[src/rtl/alu_arbiter_if.sv]
// Request/response handshake bundle between the two ALU requesters, the response
// consumer (master side) and alu_arbiter (slave side).
interface alu_arbiter_if #(
  parameter int DW = 6
);
  logic          req0_valid;
  logic          req0_ready;
  logic [DW-1:0] req0_A;
  logic [DW-1:0] req0_B;
  logic          req0_OP;

  logic          req1_valid;
  logic          req1_ready;
  logic [DW-1:0] req1_A;
  logic [DW-1:0] req1_B;
  logic          req1_OP;

  logic          rsp_valid;
  logic          rsp_ready;
  logic          rsp_id;
  logic [DW-1:0] rsp_R;
  logic          rsp_CF;
  logic          rsp_SF;
  logic          rsp_ZF;

  modport master (
    output req0_valid, req0_A, req0_B, req0_OP,
    input  req0_ready,
    output req1_valid, req1_A, req1_B, req1_OP,
    input  req1_ready,
    input  rsp_valid, rsp_id, rsp_R, rsp_CF, rsp_SF, rsp_ZF,
    output rsp_ready
  );

  modport slave (
    input  req0_valid, req0_A, req0_B, req0_OP,
    output req0_ready,
    input  req1_valid, req1_A, req1_B, req1_OP,
    output req1_ready,
    output rsp_valid, rsp_id, rsp_R, rsp_CF, rsp_SF, rsp_ZF,
    input  rsp_ready
  );
endinterface

[src/rtl/alu_arbiter.sv]
// Round-robin arbiter sharing one combinational ALU between two requesters, one op in flight.
// Optional per-requester saturating grant counters: define ALU_ARB_STATS_EN.
module alu_arbiter #(
  parameter int DW    = 6,
  parameter int CNT_W = 8
) (
  input  logic             clk,
  input  logic             rst_n,
  alu_arbiter_if.slave     bus,
  output logic [DW-1:0]    ALU_A,
  output logic [DW-1:0]    ALU_B,
  output logic             ALU_OP,
  input  logic [DW-1:0]    ALU_R,
  input  logic             ALU_CF,
  input  logic             ALU_SF,
  input  logic             ALU_ZF,
  output logic [CNT_W-1:0] grant_cnt0,
  output logic [CNT_W-1:0] grant_cnt1
);

  typedef enum logic [1:0] {
    IDLE  = 2'd0,
    ISSUE = 2'd1,
    RESP  = 2'd2
  } state_t;

  state_t        state_q, state_d;
  logic          last_q, last_d;
  logic [DW-1:0] alu_a_q, alu_a_d;
  logic [DW-1:0] alu_b_q, alu_b_d;
  logic          alu_op_q, alu_op_d;
  logic          rsp_valid_q, rsp_valid_d;
  logic          rsp_id_q, rsp_id_d;
  logic [DW-1:0] rsp_r_q, rsp_r_d;
  logic          rsp_cf_q, rsp_cf_d;
  logic          rsp_sf_q, rsp_sf_d;
  logic          rsp_zf_q, rsp_zf_d;

  logic          grant0;
  logic          grant1;

  // Tie goes to the requester that did not win last; last_q resets to 1 so req0 wins first.
  always_comb begin
    grant0 = 1'b0;
    grant1 = 1'b0;
    if (state_q == IDLE) begin
      grant0 = bus.req0_valid && (!bus.req1_valid || last_q);
      grant1 = bus.req1_valid && (!bus.req0_valid || !last_q);
    end
  end

  assign bus.req0_ready = grant0;
  assign bus.req1_ready = grant1;

  always_comb begin
    state_d     = state_q;
    last_d      = last_q;
    alu_a_d     = alu_a_q;
    alu_b_d     = alu_b_q;
    alu_op_d    = alu_op_q;
    rsp_valid_d = rsp_valid_q;
    rsp_id_d    = rsp_id_q;
    rsp_r_d     = rsp_r_q;
    rsp_cf_d    = rsp_cf_q;
    rsp_sf_d    = rsp_sf_q;
    rsp_zf_d    = rsp_zf_q;
    case (state_q)
      IDLE: begin
        if (grant0) begin
          alu_a_d  = bus.req0_A;
          alu_b_d  = bus.req0_B;
          alu_op_d = bus.req0_OP;
          rsp_id_d = 1'b0;
          last_d   = 1'b0;
          state_d  = ISSUE;
        end else if (grant1) begin
          alu_a_d  = bus.req1_A;
          alu_b_d  = bus.req1_B;
          alu_op_d = bus.req1_OP;
          rsp_id_d = 1'b1;
          last_d   = 1'b1;
          state_d  = ISSUE;
        end
      end
      ISSUE: begin
        // ALU inputs have been stable for a full cycle; its outputs are settled here.
        rsp_r_d     = ALU_R;
        rsp_cf_d    = ALU_CF;
        rsp_sf_d    = ALU_SF;
        rsp_zf_d    = ALU_ZF;
        rsp_valid_d = 1'b1;
        state_d     = RESP;
      end
      RESP: begin
        if (bus.rsp_ready) begin
          rsp_valid_d = 1'b0;
          state_d     = IDLE;
        end
      end
      default: begin
        rsp_valid_d = 1'b0;
        state_d     = IDLE;
      end
    endcase
  end

  always_ff @(posedge clk or negedge rst_n) begin
    if (!rst_n) begin
      state_q     <= IDLE;
      last_q      <= 1'b1;
      alu_a_q     <= '0;
      alu_b_q     <= '0;
      alu_op_q    <= 1'b0;
      rsp_valid_q <= 1'b0;
      rsp_id_q    <= 1'b0;
      rsp_r_q     <= '0;
      rsp_cf_q    <= 1'b0;
      rsp_sf_q    <= 1'b0;
      rsp_zf_q    <= 1'b0;
    end else begin
      state_q     <= state_d;
      last_q      <= last_d;
      alu_a_q     <= alu_a_d;
      alu_b_q     <= alu_b_d;
      alu_op_q    <= alu_op_d;
      rsp_valid_q <= rsp_valid_d;
      rsp_id_q    <= rsp_id_d;
      rsp_r_q     <= rsp_r_d;
      rsp_cf_q    <= rsp_cf_d;
      rsp_sf_q    <= rsp_sf_d;
      rsp_zf_q    <= rsp_zf_d;
    end
  end

  assign ALU_A         = alu_a_q;
  assign ALU_B         = alu_b_q;
  assign ALU_OP        = alu_op_q;
  assign bus.rsp_valid = rsp_valid_q;
  assign bus.rsp_id    = rsp_id_q;
  assign bus.rsp_R     = rsp_r_q;
  assign bus.rsp_CF    = rsp_cf_q;
  assign bus.rsp_SF    = rsp_sf_q;
  assign bus.rsp_ZF    = rsp_zf_q;

`ifdef ALU_ARB_STATS_EN
  logic [CNT_W-1:0] cnt0_q, cnt0_d;
  logic [CNT_W-1:0] cnt1_q, cnt1_d;

  function automatic logic [CNT_W-1:0] sat_inc(input logic [CNT_W-1:0] v);
    return (&v) ? v : v + 1'b1;
  endfunction

  always_comb begin
    cnt0_d = grant0 ? sat_inc(cnt0_q) : cnt0_q;
    cnt1_d = grant1 ? sat_inc(cnt1_q) : cnt1_q;
  end

  always_ff @(posedge clk or negedge rst_n) begin
    if (!rst_n) begin
      cnt0_q <= '0;
      cnt1_q <= '0;
    end else begin
      cnt0_q <= cnt0_d;
      cnt1_q <= cnt1_d;
    end
  end

  assign grant_cnt0 = cnt0_q;
  assign grant_cnt1 = cnt1_q;
`else
  assign grant_cnt0 = '0;
  assign grant_cnt1 = '0;
`endif

endmodule

[src/flat_wrapper.sv]
// flat-port wrapper written by rule: the top's interface ports become plain ports
module alu_arbiter_flat 
#(
  parameter int DW    = 6,
  parameter int CNT_W = 8
)
  (clk, rst_n, ALU_A, ALU_B, ALU_OP, ALU_R, ALU_CF, ALU_SF, ALU_ZF, grant_cnt0, grant_cnt1, bus_req0_valid, bus_req0_A, bus_req0_B, bus_req0_OP, bus_req0_ready, bus_req1_valid, bus_req1_A, bus_req1_B, bus_req1_OP, bus_req1_ready, bus_rsp_valid, bus_rsp_id, bus_rsp_R, bus_rsp_CF, bus_rsp_SF, bus_rsp_ZF, bus_rsp_ready);
  alu_arbiter_if #(.DW(DW)) bus_i ();
  input  logic clk;
  input  logic rst_n;
  output logic [DW-1:0] ALU_A;
  output logic [DW-1:0] ALU_B;
  output logic ALU_OP;
  input  logic [DW-1:0] ALU_R;
  input  logic ALU_CF;
  input  logic ALU_SF;
  input  logic ALU_ZF;
  output logic [CNT_W-1:0] grant_cnt0;
  output logic [CNT_W-1:0] grant_cnt1;
  input wire logic [$bits(bus_i.req0_valid)-1:0] bus_req0_valid;
  input wire logic [$bits(bus_i.req0_A)-1:0] bus_req0_A;
  input wire logic [$bits(bus_i.req0_B)-1:0] bus_req0_B;
  input wire logic [$bits(bus_i.req0_OP)-1:0] bus_req0_OP;
  output wire logic [$bits(bus_i.req0_ready)-1:0] bus_req0_ready;
  input wire logic [$bits(bus_i.req1_valid)-1:0] bus_req1_valid;
  input wire logic [$bits(bus_i.req1_A)-1:0] bus_req1_A;
  input wire logic [$bits(bus_i.req1_B)-1:0] bus_req1_B;
  input wire logic [$bits(bus_i.req1_OP)-1:0] bus_req1_OP;
  output wire logic [$bits(bus_i.req1_ready)-1:0] bus_req1_ready;
  output wire logic [$bits(bus_i.rsp_valid)-1:0] bus_rsp_valid;
  output wire logic [$bits(bus_i.rsp_id)-1:0] bus_rsp_id;
  output wire logic [$bits(bus_i.rsp_R)-1:0] bus_rsp_R;
  output wire logic [$bits(bus_i.rsp_CF)-1:0] bus_rsp_CF;
  output wire logic [$bits(bus_i.rsp_SF)-1:0] bus_rsp_SF;
  output wire logic [$bits(bus_i.rsp_ZF)-1:0] bus_rsp_ZF;
  input wire logic [$bits(bus_i.rsp_ready)-1:0] bus_rsp_ready;
  assign bus_i.req0_valid = bus_req0_valid;
  assign bus_i.req0_A = bus_req0_A;
  assign bus_i.req0_B = bus_req0_B;
  assign bus_i.req0_OP = bus_req0_OP;
  assign bus_req0_ready = bus_i.req0_ready;
  assign bus_i.req1_valid = bus_req1_valid;
  assign bus_i.req1_A = bus_req1_A;
  assign bus_i.req1_B = bus_req1_B;
  assign bus_i.req1_OP = bus_req1_OP;
  assign bus_req1_ready = bus_i.req1_ready;
  assign bus_rsp_valid = bus_i.rsp_valid;
  assign bus_rsp_id = bus_i.rsp_id;
  assign bus_rsp_R = bus_i.rsp_R;
  assign bus_rsp_CF = bus_i.rsp_CF;
  assign bus_rsp_SF = bus_i.rsp_SF;
  assign bus_rsp_ZF = bus_i.rsp_ZF;
  assign bus_i.rsp_ready = bus_rsp_ready;
  alu_arbiter #(.DW(DW), .CNT_W(CNT_W)) u_core (.clk(clk), .rst_n(rst_n), .bus(bus_i), .ALU_A(ALU_A), .ALU_B(ALU_B), .ALU_OP(ALU_OP), .ALU_R(ALU_R), .ALU_CF(ALU_CF), .ALU_SF(ALU_SF), .ALU_ZF(ALU_ZF), .grant_cnt0(grant_cnt0), .grant_cnt1(grant_cnt1));
endmodule
[config.mk]
export PLATFORM = asap7
export DESIGN_NAME = alu_arbiter_flat
export DESIGN_NICKNAME = d
export VERILOG_FILES = /design/src/rtl/alu_arbiter_if.sv /design/src/rtl/alu_arbiter.sv /design/src/flat_wrapper.sv
export SDC_FILE = /design/constraint.sdc
export NUM_CORES = 1
export LEC_CHECK = 0
export BUFFER_PORTS_ARGS = -buffer_cell BUFx2_ASAP7_75t_R
export CAP_MARGIN = 25
export CORE_AREA = 1 1 8.4 8.6
export CORNER = BC
export DETAILED_ROUTE_END_ITERATION = 6
export DIE_AREA = 0 0 9.4 9.6
export PLACE_DENSITY = 0.74
export REMOVE_ABC_BUFFERS = 1
export SYNTH_ARGS = -nofsm -noshare
export SYNTH_HDL_FRONTEND = slang
export SYNTH_SLANG_ARGS = --single-unit
[constraint.sdc]
# times in ps, capacitances in fF
create_clock -name clk -period 150 [get_ports clk]
set_input_delay 15 -clock clk [delete_from_list [all_inputs] [get_ports clk]]
set_output_delay 15 -clock clk [all_outputs]
set_load 1 [all_outputs]
Word level (Yosys, flattened, before mapping)
Index checks and enable logic that the tools add are counted.
- muxes and demuxes: 16
- bitwise logic cells: 1
- equality and inequality tests: 4
- reductions and logical operators: 12
- operator list (kind ; count):
    $mux W6 ; 4
    $mux W1 ; 7
    $mux W2 ; 3
    $pmux W2 S3 ; 1
    $reduce_and A2 Y1 ; 3
    $logic_not A1 Y1 ; 3
    $ne A3 B3 Y1 const B ; 1
    $pmux W1 S3 ; 1
    $eq A2 B1 Y1 const B ; 1
    $eq A2 B2 Y1 const B ; 1
    $logic_and A1 B1 Y1 ; 2
    $logic_not A2 Y1 ; 1
    $logic_or A1 B1 Y1 ; 2
    $ne A2 B2 Y1 const B ; 1
    $reduce_bool A2 Y1 ; 1
    $not A1 Y1 ; 1
- input port bits: 40
- logic and storage cells: 44
- flip-flop bits (word level): 27
- output and inout bits: 42

Logic depth before layout (Yosys ltp)
Gate-level depths: netlist of run 1.
- depth after elaboration: 7
- depth in mapped cells: 6
- mapped depth without buffers: 5

Least setup slack after synthesis of run 1
No wires, ideal clock.
- path type: reg2reg
- start: register u_core.state_q[1]
- end: register u_core.rsp_id_q, in the netlist u_core.bus.rsp_id
- buffers on the path: 1
- setup slack: -8.3 ps
- clock period less this slack: 158.3 ps
- library setup time: 14.7 ps
- stages on the path, launching flop included: 5
- arrival: 143.6 ps
- cells stage by stage: DFFASRHQNx1 > AND2x4 > NAND3x1 > BUFx3 > OA21x2
- word-level cells in the longest chain between the ends: 4
- elaborated cells on any way between the ends: 6
- RTL lines (item ; line ; RTL):
    start, declared ; alu_arbiter.sv:27 ; state_t state_q, state_d;
    start signal, assigned ; alu_arbiter.sv:121 ; state_q <= state_d;
    $logic_not A2 Y1 * ; alu_arbiter.sv:46, alu_arbiter.sv:67 ;
    $mux W1 ; alu_arbiter.sv:46 ; if (state_q == IDLE) begin
    $reduce_bool A2 Y1 (no line) ; n/a ;
    $reduce_and A2 Y1 (no line) ; n/a ;
    end signal, assigned ; alu_arbiter.sv:127 ; rsp_id_q <= rsp_id_d;
    end, declared ; alu_arbiter.sv:33 ; logic rsp_id_q, rsp_id_d;
Every way passes the cells marked *; elsewhere a longest branch is shown, timed or not.
A chain may end at the register's enable or synchronous reset.

Worst setup path in the final report of run 1
- start: register u_core.state_q[0]
- end: output bus_req1_ready
- word-level cells in the longest chain between the ends: 2
- RTL lines (item ; line ; RTL):
    $logic_not A2 Y1 ; alu_arbiter.sv:46 ;
    $mux W1 ; alu_arbiter.sv:46 ;
    end, declared ; flat_wrapper.sv:29 ; output wire logic [$bits(bus_i.req1_ready)-1:0] bus_req1_ready;
Every way passes these cells.

==> results of run 1 <==
## timing repair
action                                  in CTS  in global routing
setup buffers                                4                  2
gates cloned                                 1                  0
resized for setup                            6                  4
endpoints found under the setup margin       9                 15
pin swaps                                    4                  2
hold buffers                                24                  4
endpoints found under the hold margin       46                  4
## registers in the layout, indices dropped and copies added, names as in the netlist
| name | flops |
|---|---|
| u_core.last_q | 1 |
| u_core.ALU_A | 6 |
| u_core.bus.rsp_SF | 1 |
| u_core.bus.rsp_ZF | 1 |
| u_core.bus.rsp_id | 1 |
| u_core.bus.rsp_CF | 1 |
| u_core.ALU_B | 6 |
| u_core.ALU_OP | 1 |
| u_core.bus.rsp_valid | 1 |
| u_core.state_q | 2 |
| u_core.bus.rsp_R | 6 |
## cells by family after synthesis
| logic type | after synthesis | synth area share |
|---|---|---|
| DFF | 27 | 0.437 |
| buffers and inverters | 82 | 0.196 |
| and+or+nand+nor | 41 | 0.189 |
| other | 2 | 0.00374 |
| AOI/OAI and AO/OA | 28 | 0.174 |
## area by class of cell
cell class / instances / area share
inverter: 56 / 0.0735
timing repair inverter: 1 / 0.00172
multi-input combinational: 69 / 0.258
tie: 43 / 0.0555
tap: 54 / 0.0464
clock buffer: 4 / 0.0133
timing repair buffer: 111 / 0.250
sequential: 27 / 0.302
## per-layer routing
layer	global-route usage	vias up
M1	-	765
M2	0.143	999
M3	0.147	144
M4	0.0374	40
M5	0.0326	0
M6	0	0
M7	0	-
## placed cells by master, fill, tap and decap left out, types with 2 or more instances in the layout
cell type	instances
INVx1	54
AOI221x1	13
DFFASRHQNx1	27
INVx2	2
AND2x2	2
BUFx2	94
NAND2x1	3
AND2x4	12
TIELOx1	16
AO21x1	10
AND4x1	13
OA21x2	3
TIEHIx1	27
AND3x1	9
BUFx3	18
## power groups by stage
stage,clock (W),combinational [W],sequential (W)
global route,0.000163,0.000958,0.000569
finish,0.000155,0.000916,0.000563
detailed placement,0,0.000827,0.000571
CTS,0.000155,0.000891,0.000563
global placement,0,0.000816,0.000573
floorplan,0,0.000518,0.000573
## per-stage QoR
stage / hold WS, ps / cell area [µm²] / utilization / total power (W) / worst slack [ps]
after global placement: 30.9 / 30.5 / 0.569 / 0.00139 / 5.56
after CTS: 0.0189 / 33.3 / 0.622 / 0.00161 / -15.0
after detailed placement: 31.4 / 30.5 / 0.569 / 0.00140 / 3.40
final: 1.27 / 33.9 / 0.633 / 0.00163 / -16.0
after global routing: 0.646 / 33.9 / 0.633 / 0.00169 / -19.8
after floorplan: -10.8 / 23.1 / - / 0.00109 / -53.5
## worst min-delay path: cells and delay by family
| kind | cells | cell delay, ps |
|---|---|---|
| AND/OR/NAND/NOR | 2 | 17 |
| buffers and inverters | 2 | 22 |
## worst min path at each step
| stage | from | endpoint | slack (ps) | cells after the start |
|---|---|---|---|---|
| 2_1_floorplan | rst_n | u_core.last_q | -11 | 0 |
| 5_1_grt | bus_rsp_ready | u_core.state_q[1] | 0.6 | 4 |
| 6_report | bus_rsp_ready | u_core.state_q[1] | 1 | 4 |
| 4_1_cts | bus_req1_A[2] | u_core.ALU_A[2] | 0.02 | 4 |
| 3_3_place_gp | rst_n | u_core.bus.rsp_R[2] | 31 | 1 |
| 3_5_place_dp | rst_n | u_core.bus.rsp_R[2] | 31 | 1 |
==> key figures, run 1 <==
Status
  • Status: complete, but fails checks
  • Failing checks: negative setup slack

Setup path
  • CP arrival: 151 ps
  • Max stage delay cell, worst path: DFFASRHQNx1
  • Critical Path Max Stage Delay: 50 ps
  • Worst flop-to-flop path endpoint: u_core.ALU_B[0]
  • Crit-path cells: AND2x4 -> OA211x2 -> BUFx3
  • Crit path kind: flop to output pin
  • Worst Setup SP: u_core.state_q[0]
  • Critical Path Stages: 3
  • Worst-case reg-to-reg path depth: 6
  • Element type at the critical path end: output pin
  • Crit path launch type: flop
  • Delay-heaviest family, CP: flip-flops
  • Critical Path Fanout Max: 3
  • Worst Path Buf+Inv: 1
  • R2R setup slack: -15 ps
  • Crit path capture: bus_req1_ready
  • Worst EP required: 135 ps
  • R2R Path Start: u_core.state_q[0]

Logic synthesis
  • Syn Inst Count: 180
  • Netlist cell types: 20
  • Top-count cell post-synth: INVx1
  • Leading area contributor after synthesis: DFFASRHQNx1
  • Post-synth ARST share: 1.00
  • Seq/Total Area, Yosys: 0.437
  • Yosys reg bits: 27
  • Avg Inst Size Synth: 0.130 µm²
  • Syn. warnings: 1
  • Top cell type's share of synthesized area: 0.437
  • Largest cells by area after synthesis: DFFASRHQNx1 44%, AOI221x1 11%, INVx1 10%, BUFx2 7.2%, AND2x4 6.2%
  • Commonest cells in the netlist: 55 x INVx1, 27 x DFFASRHQNx1, 23 x BUFx2
  • Synth Flop Type: DFFASRHQNx1
  • Synthesized cell area: ~23 µm²

Pwr
  • Clock network fraction of total power: 0.095
  • Maximum vdd drop: 0.00968 V
  • LEAKAGE: 16.1 nW
  • Sequential share of power: 0.345
  • Net Sw Frac: 0.370
  • Sw Pwr: 0.000605 W
  • Internal Pwr Total: 0.00103 W
  • Combinational fraction of design power: 0.561
  • Power Density: 48200 nW/µm²

Layout
  • Multi-input logic area: around 9 µm²
  • P&R area growth vs syn: 44.8%
  • Reg area: 10.2 µm²
  • Filler instances: 299
  • Antenna cells: 0
  • NumNets Final: 352
  • Final Non-Filler Cells: 365
  • Share of post-route cells with drive strength above 1: 0.441

STA
  • Final setup vio count: 18
  • Worst slew pin tran: 86.6 ps
  • Skew final: about 4.2 ps
  • Period utilization: 1.11
  • Period minus WS final: ~170 ps
  • Unrepaired setup endpoints after global routing: yes
  • Hold Vio Cnt, Final: 0
  • Fin Setup TNS: -203 ps
  • Post-route setup slack: -16.0 ps
  • Worst slew margin: 0.729
  • Max Fclk: 6020 MHz
  • Fin. max-slew vios: 0

Routing
  • Top routing layer in use: M5
  • Drt first pass iters: 2
  • DR WL/cell: between 1 and 1.5 µm
  • M4 WL: about 64 µm
  • Vias: 1948
  • ANT nets after route: 0
  • M3 WL: ~260 µm
  • Wirelength, routed: 541 µm
  • WL M2: 184 µm
  • Iter 0 DRT Violations: just over 60
  • Drc violations: 0
  • Vias per cell: 5.34

Die
  • Die width: 9.40 µm
  • Starting Density: 0.437
  • Core region area: 53.5 µm²
  • FP Rows: 27
  • DIE AREA: roughly 90 µm²
  • # IOs: roughly 80
  • Die Y: 9.60 µm

Hold path
  • Hold Path Class: input port to flop

Place
  • GPL Wtd Cong: between 0.5 and 0.6
  • Post-DP HPWL: 397 µm
  • Placed instance count: 326
  • Count of input and output buffers: 65

Clock network
  • H-tree depth: 1
  • Worst skew pair latency: 38 ps
  • CTS root buffer: BUFx2
  • Cts bufs inserted: 3
  • Max Root-Sink Buffers: 2
  • Clk slew on worst S/H paths: ~34 ps
  • Num Clock Sinks: 27
  • CTS tree: built

Job
  • Max_cap viols: 0

Global routing
  • Vias in the first global route: 1913
  • Largest net degree at the start of global routing: 27
  • Grt total ovfl: 0
  • Gr usage total: 0.0734
  • First-pass GRT wire length: 832 µm
Power figures use the tool's default switching activity.
==> inputs of run 2 (changes only) <==
ABC_AREA = 1   (was unset)
PLACE_DENSITY = 0.72   (was 0.74)
==> run 2 against run 1 <==
Against the previous run:
- the run still ends with negative setup slack unresolved
- setup slack gained 3.7 ps
- via count grew 5.9%
- sequential cell count is the same
- clock skew shrank 0.54 ps
- synthesized area shrank 3.4%
- maximum frequency grew 2.3%
- highest routed layer unchanged
==> key figures, run 2 <==
Setup path
  • Crit path launch type: flop
  • Crit path capture: bus_req1_ready
  • Max stage delay cell, worst path: DFFASRHQNx1
  • Critical Path Fanout Max: 2 (-1)
  • Crit path kind: flop to output pin
  • Element type at the critical path end: output pin
  • Worst flop-to-flop path endpoint: u_core.ALU_B[3]
  • Worst-case reg-to-reg path depth: 7 (+1)
  • Worst EP required: 135 ps (about the same)
  • R2R Path Start: u_core.state_q[1]
  • CP arrival: 147 ps (-4 ps)
  • Critical Path Max Stage Delay: 56 ps (+5 ps)
  • R2R setup slack: -8 ps (+7 ps)
  • Crit-path cells: NAND2x2 -> BUFx6f -> NOR2x2 -> BUFx3
  • Worst Setup SP: u_core.state_q[1]

Logic synthesis
  • Seq/Total Area, Yosys: 0.453 (+0.0155)
  • Top cell type's share of synthesized area: 0.453 (+0.0155)
  • Leading area contributor after synthesis: DFFASRHQNx1
  • Top-count cell post-synth: INVx1
  • Yosys reg bits: 27 (unchanged)
  • Largest cells by area after synthesis: DFFASRHQNx1 45%, AOI21x1 8.3%, INVx1 8.1%, OAI21x1 7.7%, BUFx2 6.1%
  • Syn Inst Count: 180 (unchanged)
  • Netlist cell types: 17 (-15%)
  • Synth Flop Type: DFFASRHQNx1
  • Synthesized cell area: 22.6 µm² (-3.4%)
  • Post-synth ARST share: 1.00 (unchanged)
  • Avg Inst Size Synth: 0.126 µm² (-3.4%)
  • Commonest cells in the netlist: 42 x INVx1, 27 x DFFASRHQNx1, 19 x BUFx2
  • Syn. warnings: 1 (unchanged)

STA
  • Worst slew margin: 0.832 (+0.103)
  • Hold Vio Cnt, Final: 0 (unchanged)
  • Post-route setup slack: -12.3 ps (+3.68 ps)
  • Worst slew pin tran: 53.8 ps (-32.9 ps)
  • Skew final: 3.61 ps (-0.537 ps)
  • Max Fclk: 6160 MHz (+2.3%)
  • Final setup vio count: 15 (-3)
  • Fin. max-slew vios: 0 (unchanged)
  • Period minus WS final: 162 ps (-3.68 ps)
  • Period utilization: 1.08 (-0.0245)
  • Unrepaired setup endpoints after global routing: yes
  • Worst hold margin: 0.962 ps (-0.307 ps)

Routing
  • Drt first pass iters: 4 (+2)
  • Vias: 2062 (+5.9%)
  • Vias per cell: 5.27 (-1.2%)
  • ANT nets after route: 0 (unchanged)
  • M4 WL: 81 µm (+27%)
  • Wirelength, routed: 574 µm (+6.1%)
  • DR WL/cell: 1.47 µm (-0.96%)
  • WL M2: 184 µm (unchanged)
  • M3 WL: 278 µm (+8.6%)
  • Drc violations: 0 (unchanged)
  • Iter 0 DRT Violations: 13 (-79%)

Pwr
  • Power Density: 51500 nW/µm² (+7.0%)
  • LEAKAGE: 16.8 nW (+4.5%)
  • Maximum vdd drop: 0.00980 V (+1.2%)

Layout
  • Share of post-route cells with drive strength above 1: 0.433 (-0.00728)
  • Filler instances: 319 (+6.7%)
  • P&R area growth vs syn: 56.8%
  • Multi-input logic area: 8.86 µm² (+1.3%)
  • Antenna cells: 0 (unchanged)
  • Final Non-Filler Cells: 391 (+7.1%)
  • Reg area: 10.2 µm² (unchanged)
  • Most frequent cells in the layout: 117 x BUFx2, 40 x INVx1, 27 x DFFASRHQNx1, 27 x TIEHIx1
  • Fin area: 35.5 µm² (+4.6%)
  • NumNets Final: 378 (+7.4%)
  • Most common cell after layout, fill and taps aside: BUFx2

Clock network
  • CTS root buffer: BUFx2
  • Num Clock Sinks: 27 (unchanged)
  • H-tree depth: 1 (unchanged)
  • Cts bufs inserted: 3 (unchanged)
  • Clk slew on worst S/H paths: 34 ps (about the same)
  • Worst skew pair latency: 38 ps (about the same)
  • CTS tree: built
  • Max Root-Sink Buffers: 2 (unchanged)

Global routing
  • M2 Track Usage GR: 0.149 (+0.00547)
  • First-pass GRT wire length: 909 µm (+9.3%)
  • GR Util M3: 0.166 (+0.0190)
  • Vias in the first global route: 2097 (+9.6%)
  • Largest net degree at the start of global routing: 18 (-33%)
  • Grt M4 use: 0.0401 (+0.00274)
  • Busiest grt layer: M3
  • Gr usage total: 0.0793 (+0.00586)
  • Grt total ovfl: 0 (unchanged)

Place
  • Count of input and output buffers: 65 (unchanged)
  • Post-DP HPWL: 379 µm (-4.4%)
  • GPL Wtd Cong: 0.509 (-0.70%)
  • Post-Place Cell Area: 30.0 µm² (-1.6%)
  • Placed instance count: 327 (+0.31%)
  • DP Worst Slack: 3.66 ps (+0.266 ps)

Die
  • Starting Density: 0.422 (-0.0150)
  • Core region area: 53.5 µm² (unchanged)
  • DIE AREA: 90.2 µm² (unchanged)
  • Die width: 9.40 µm (unchanged)
  • # IOs: 82 (unchanged)
  • FP Rows: 27 (unchanged)
  • Die Y: 9.60 µm (unchanged)

Status
  • Failing checks: negative setup slack
  • Status: complete, but fails checks

Job
  • Max_cap viols: 0 (unchanged)

Hold path
  • Hold Path Class: input port to flop
[run 2: routing by layer]
| metal | vias up | share of wire |
|---|---|---|
| M1 | 802 | - |
| M2 | 1065 | 0.32 |
| M3 | 159 | 0.48 |
| M4 | 36 | 0.14 |
| M5 | 0 | 0.052 |
| M6 | 0 | 0 |
| M7 | - | 0 |
[run 2: worst min-delay path by stage]
stage                             start                   to  depth (start not counted)
final                     bus_req1_A[3]      u_core.ALU_A[3]                          4
after CTS                 bus_req0_A[2]      u_core.ALU_A[2]                          4
after detailed placement          rst_n  u_core.bus.rsp_R[1]                          1
after global placement            rst_n  u_core.bus.rsp_R[1]                          1
after floorplan                   rst_n        u_core.last_q                          0
after global routing      bus_req1_A[3]      u_core.ALU_A[3]                          4
[run 2: cell type report]
type	count	share of cell area
tie cells	43	0.0530
clock buffers	4	0.0127
repair buffers	132	0.295
flip-flops and latches	27	0.289
well taps	54	0.0444
inverters	44	0.0559
multi-input cells	87	0.250
[run 2: metrics by stage]
step	total power [W]	setup TNS, ps	utilization
after floorplan	0.00121	-393	-
after global placement	0.00151	0	0.560
after detailed placement	0.00152	0	0.560
after CTS	0.00179	-61.7	0.653
after global routing	0.00189	-142	0.662
final	0.00183	-92.4	0.662
[run 2: logic make-up after synthesis]
family | count (synthesis) | synth area share
buf+inv | 66 | 0.164
simple gates | 41 | 0.166
flops | 27 | 0.453
other cells | 2 | 0.00387
compound gates | 44 | 0.213
[run 2: where the power goes]
group          switching, W  internal [W]  leakage (nW)
logic              0.000591      0.000526          13.3
registers         0.0000705      0.000484          3.17
clock network     0.0000827     0.0000731         0.359
[run 2: what timing repair did]
item / in CTS / in global routing
resized for setup: 9 / 6
setup endpoints to repair: 10 / 17
setup buffers: 6 / 0
cloned: 2 / 1
endpoints found under the hold margin: 42 / 2
hold buffers: 49 / 2
pin swaps: 2 / 2
[run 2: critical path, delay by kind of cell, from the launching register on]
kind | cells | cell delay (ps)
buf+inv | 2 | 29
flops | 1 | 56
simple gates | 2 | 24
==> inputs of run 3 (changes only) <==
SETUP_SLACK_MARGIN = 30.0   (was unset)
SKIP_LAST_GASP = 1   (was unset)
==> run 3 against run 2 <==
Against the previous run:
- the run still ends with negative setup slack unresolved
- final cell count grew 10%
- critical path depth is the same
- critical path type unchanged
- combinational power grew 35%
- sequential cell count is the same
- via count grew 8.8%
- non-clock buffer count grew 38
- global-route usage grew 0.50 points
- register-to-register slack is essentially flat
- cell area grew 12%
==> key figures, run 3 (synthesis gave the netlist of run 2 again) <==
Status
  • Status: complete, but fails checks
  • Failing checks: negative setup slack

Clock network
  • CTS root buffer: BUFx2
  • Worst skew pair latency: 38 ps (about the same)
  • Max Root-Sink Buffers: 2 (unchanged)
  • Cts bufs inserted: 3 (unchanged)
  • Num Clock Sinks: 27 (unchanged)
  • Clk slew on worst S/H paths: 34 ps (about the same)
  • CTS tree: built
  • H-tree depth: 1 (unchanged)

Global routing
  • Gr usage total: 0.0843 (+0.00497)
  • Largest net degree at the start of global routing: 18 (unchanged)
  • Grt total ovfl: 0 (unchanged)
  • Vias in the first global route: 2196 (+4.7%)
  • First-pass GRT wire length: 969 µm (+6.6%)

Setup path
  • Element type at the critical path end: output pin
  • Crit path launch type: flop
  • Critical Path Fanout Max: 2 (unchanged)
  • Critical Path Max Stage Delay: 55 ps (about the same)
  • CP arrival: 147 ps (about the same)
  • Crit-path cells: NAND2x2 -> BUFx6f -> NOR2x2 -> BUFx3
  • R2R setup slack: -9 ps (about the same)
  • Max stage delay cell, worst path: DFFASRHQNx1
  • Crit path kind: flop to output pin
  • Worst Setup SP: u_core.state_q[1]
  • Crit path capture: bus_req1_ready
  • Worst EP required: 135 ps (about the same)
  • Worst-case reg-to-reg path depth: 7 (unchanged)
  • R2R Path Start: u_core.state_q[1]
  • Worst flop-to-flop path endpoint: u_core.ALU_OP

STA
  • Fin. max-slew vios: 0 (unchanged)
  • Worst hold margin: 0.670 ps (-0.292 ps)
  • Hold Vio Cnt, Final: 0 (unchanged)
  • Worst slew pin tran: 54.3 ps (+0.583 ps)
  • Unrepaired setup endpoints after global routing: yes
  • Worst slew margin: 0.830 (-0.00182)
  • Post-route setup slack: -11.9 ps (+0.493 ps)
  • Period utilization: 1.08 (-0.00328)
  • Max Fclk: 6180 MHz (+0.30%)
  • Final setup vio count: 15 (unchanged)
  • Period minus WS final: 162 ps (-0.493 ps)
  • Skew final: 3.94 ps (+0.328 ps)

Die
  • Die Y: 9.60 µm (unchanged)
  • Starting Density: 0.422 (unchanged)
  • # IOs: 82 (unchanged)
  • Die width: 9.40 µm (unchanged)
  • DIE AREA: 90.2 µm² (unchanged)
  • FP Rows: 27 (unchanged)
  • Core region area: 53.5 µm² (unchanged)

Routing
  • Drc violations: 0 (unchanged)
  • M4 WL: 69 µm (-15%)
  • M3 WL: 328 µm (+18%)
  • Top routing layer in use: M5
  • Vias: 2243 (+8.8%)
  • Drt first pass iters: 2 (-2)
  • Iter 0 DRT Violations: 15 (+2)
  • WL M2: 214 µm (+16%)
  • Vias per cell: 5.22 (-1.1%)
  • ANT nets after route: 0 (unchanged)
  • DR WL/cell: 1.50 µm (+1.9%)
  • Wirelength, routed: 643 µm (+12%)

Layout
  • Antenna cells: 0 (unchanged)
  • Most frequent cells in the layout: 94 x BUFx2, 66 x BUFx3, 38 x INVx1
  • Filler instances: 315 (-1.3%)
  • Finished Core Util: 0.740 (+0.0779)
  • P&R area growth vs syn: 75.2%
  • Final Non-Filler Cells: 430 (+10%)
  • Most common cell after layout, fill and taps aside: BUFx2
  • NumNets Final: 417 (+10%)
  • Share of post-route cells with drive strength above 1: 0.503 (+0.0694)

Place
  • Post-DP HPWL: 379 µm (unchanged)
  • GPL Wtd Cong: 0.509 (unchanged)
  • Count of input and output buffers: 65 (unchanged)
  • Placed instance count: 327 (unchanged)

Job
  • Max_cap viols: 0 (unchanged)

Hold path
  • Hold Path Class: input port to flop

Pwr
  • LEAKAGE: 20.5 nW (+22%)
  • Maximum vdd drop: 0.0120 V (+23%)
  • Power Density: 56000 nW/µm² (+8.6%)
==> run 3: how the worst min path moves through the flow <==
| stage | from | depth (start not counted) | to | slack, ps |
|---|---|---|---|---|
| 2_1_floorplan | rst_n | 0 | u_core.last_q | -11 |
| 3_3_place_gp | rst_n | 1 | u_core.bus.rsp_R[1] | 24 |
| 3_5_place_dp | rst_n | 1 | u_core.bus.rsp_R[1] | 24 |
| 4_1_cts | bus_req0_A[2] | 4 | u_core.ALU_A[2] | 0.03 |
| 5_1_grt | bus_req1_A[3] | 4 | u_core.ALU_A[3] | -0.4 |
| 6_report | bus_req0_A[2] | 4 | u_core.ALU_A[2] | 0.7 |
==> run 3: worst max-delay path, delay by kind of cell, from the launching register on <==
kind,cells,cell delay [ps]
AND/OR/NAND/NOR,2,23
flip-flops,1,55
buffers and inverters,2,29
==> run 3: routing by layer <==
layer	GRT usage	vias to the layer above
M3	0.184	161
M7	0	-
M1	-	881
M4	0.0360	36
M2	0.157	1165
M6	0	0
M5	0.0331	0
==> run 3: layout make-up <==
cell class / count / area (µm²) / share of cell area
flip-flops and latches: 27 / 10.2 / 0.258
tie cells: 43 / 1.88 / 0.0475
repair buffers: 170 / 14.3 / 0.360
clock buffers: 4 / 0.452 / 0.0114
multi-input cells: 88 / 9.13 / 0.230
well taps: 54 / 1.57 / 0.0397
inverters: 44 / 2.08 / 0.0526
==> run 3: repair_timing <==
item / CTS / global route
setup endpoints to repair: 52 / 53
hold endpoints to repair: 42 / 3
setup buffers: 28 / 15
hold buffers: 49 / 3
resized for setup: 37 / 15
gates cloned: 3 / 1
pin swaps: 2 / 10
==> run 3: power breakdown <==
group          internal (W)  switching, W  leakage (nW)  total (W)
combinational      0.000818      0.000695          16.9    0.00151
clock             0.0000730     0.0000827         0.359   0.000156
sequential         0.000484     0.0000652          3.17   0.000549
total               0.00138      0.000843          20.5    0.00222
==> run 3: stage by stage <==
step                      power, W  TNS, ps  cell area [µm²]  setup slack [ps]
final                      0.00222    -82.5             39.6             -11.9
after global routing       0.00229     -154             39.6             -16.9
after CTS                  0.00203    -63.2             37.5             -11.9
after detailed placement   0.00152        0             30.0              3.66
after global placement     0.00151        0             30.0              6.71
after floorplan            0.00121     -393             22.6             -25.7
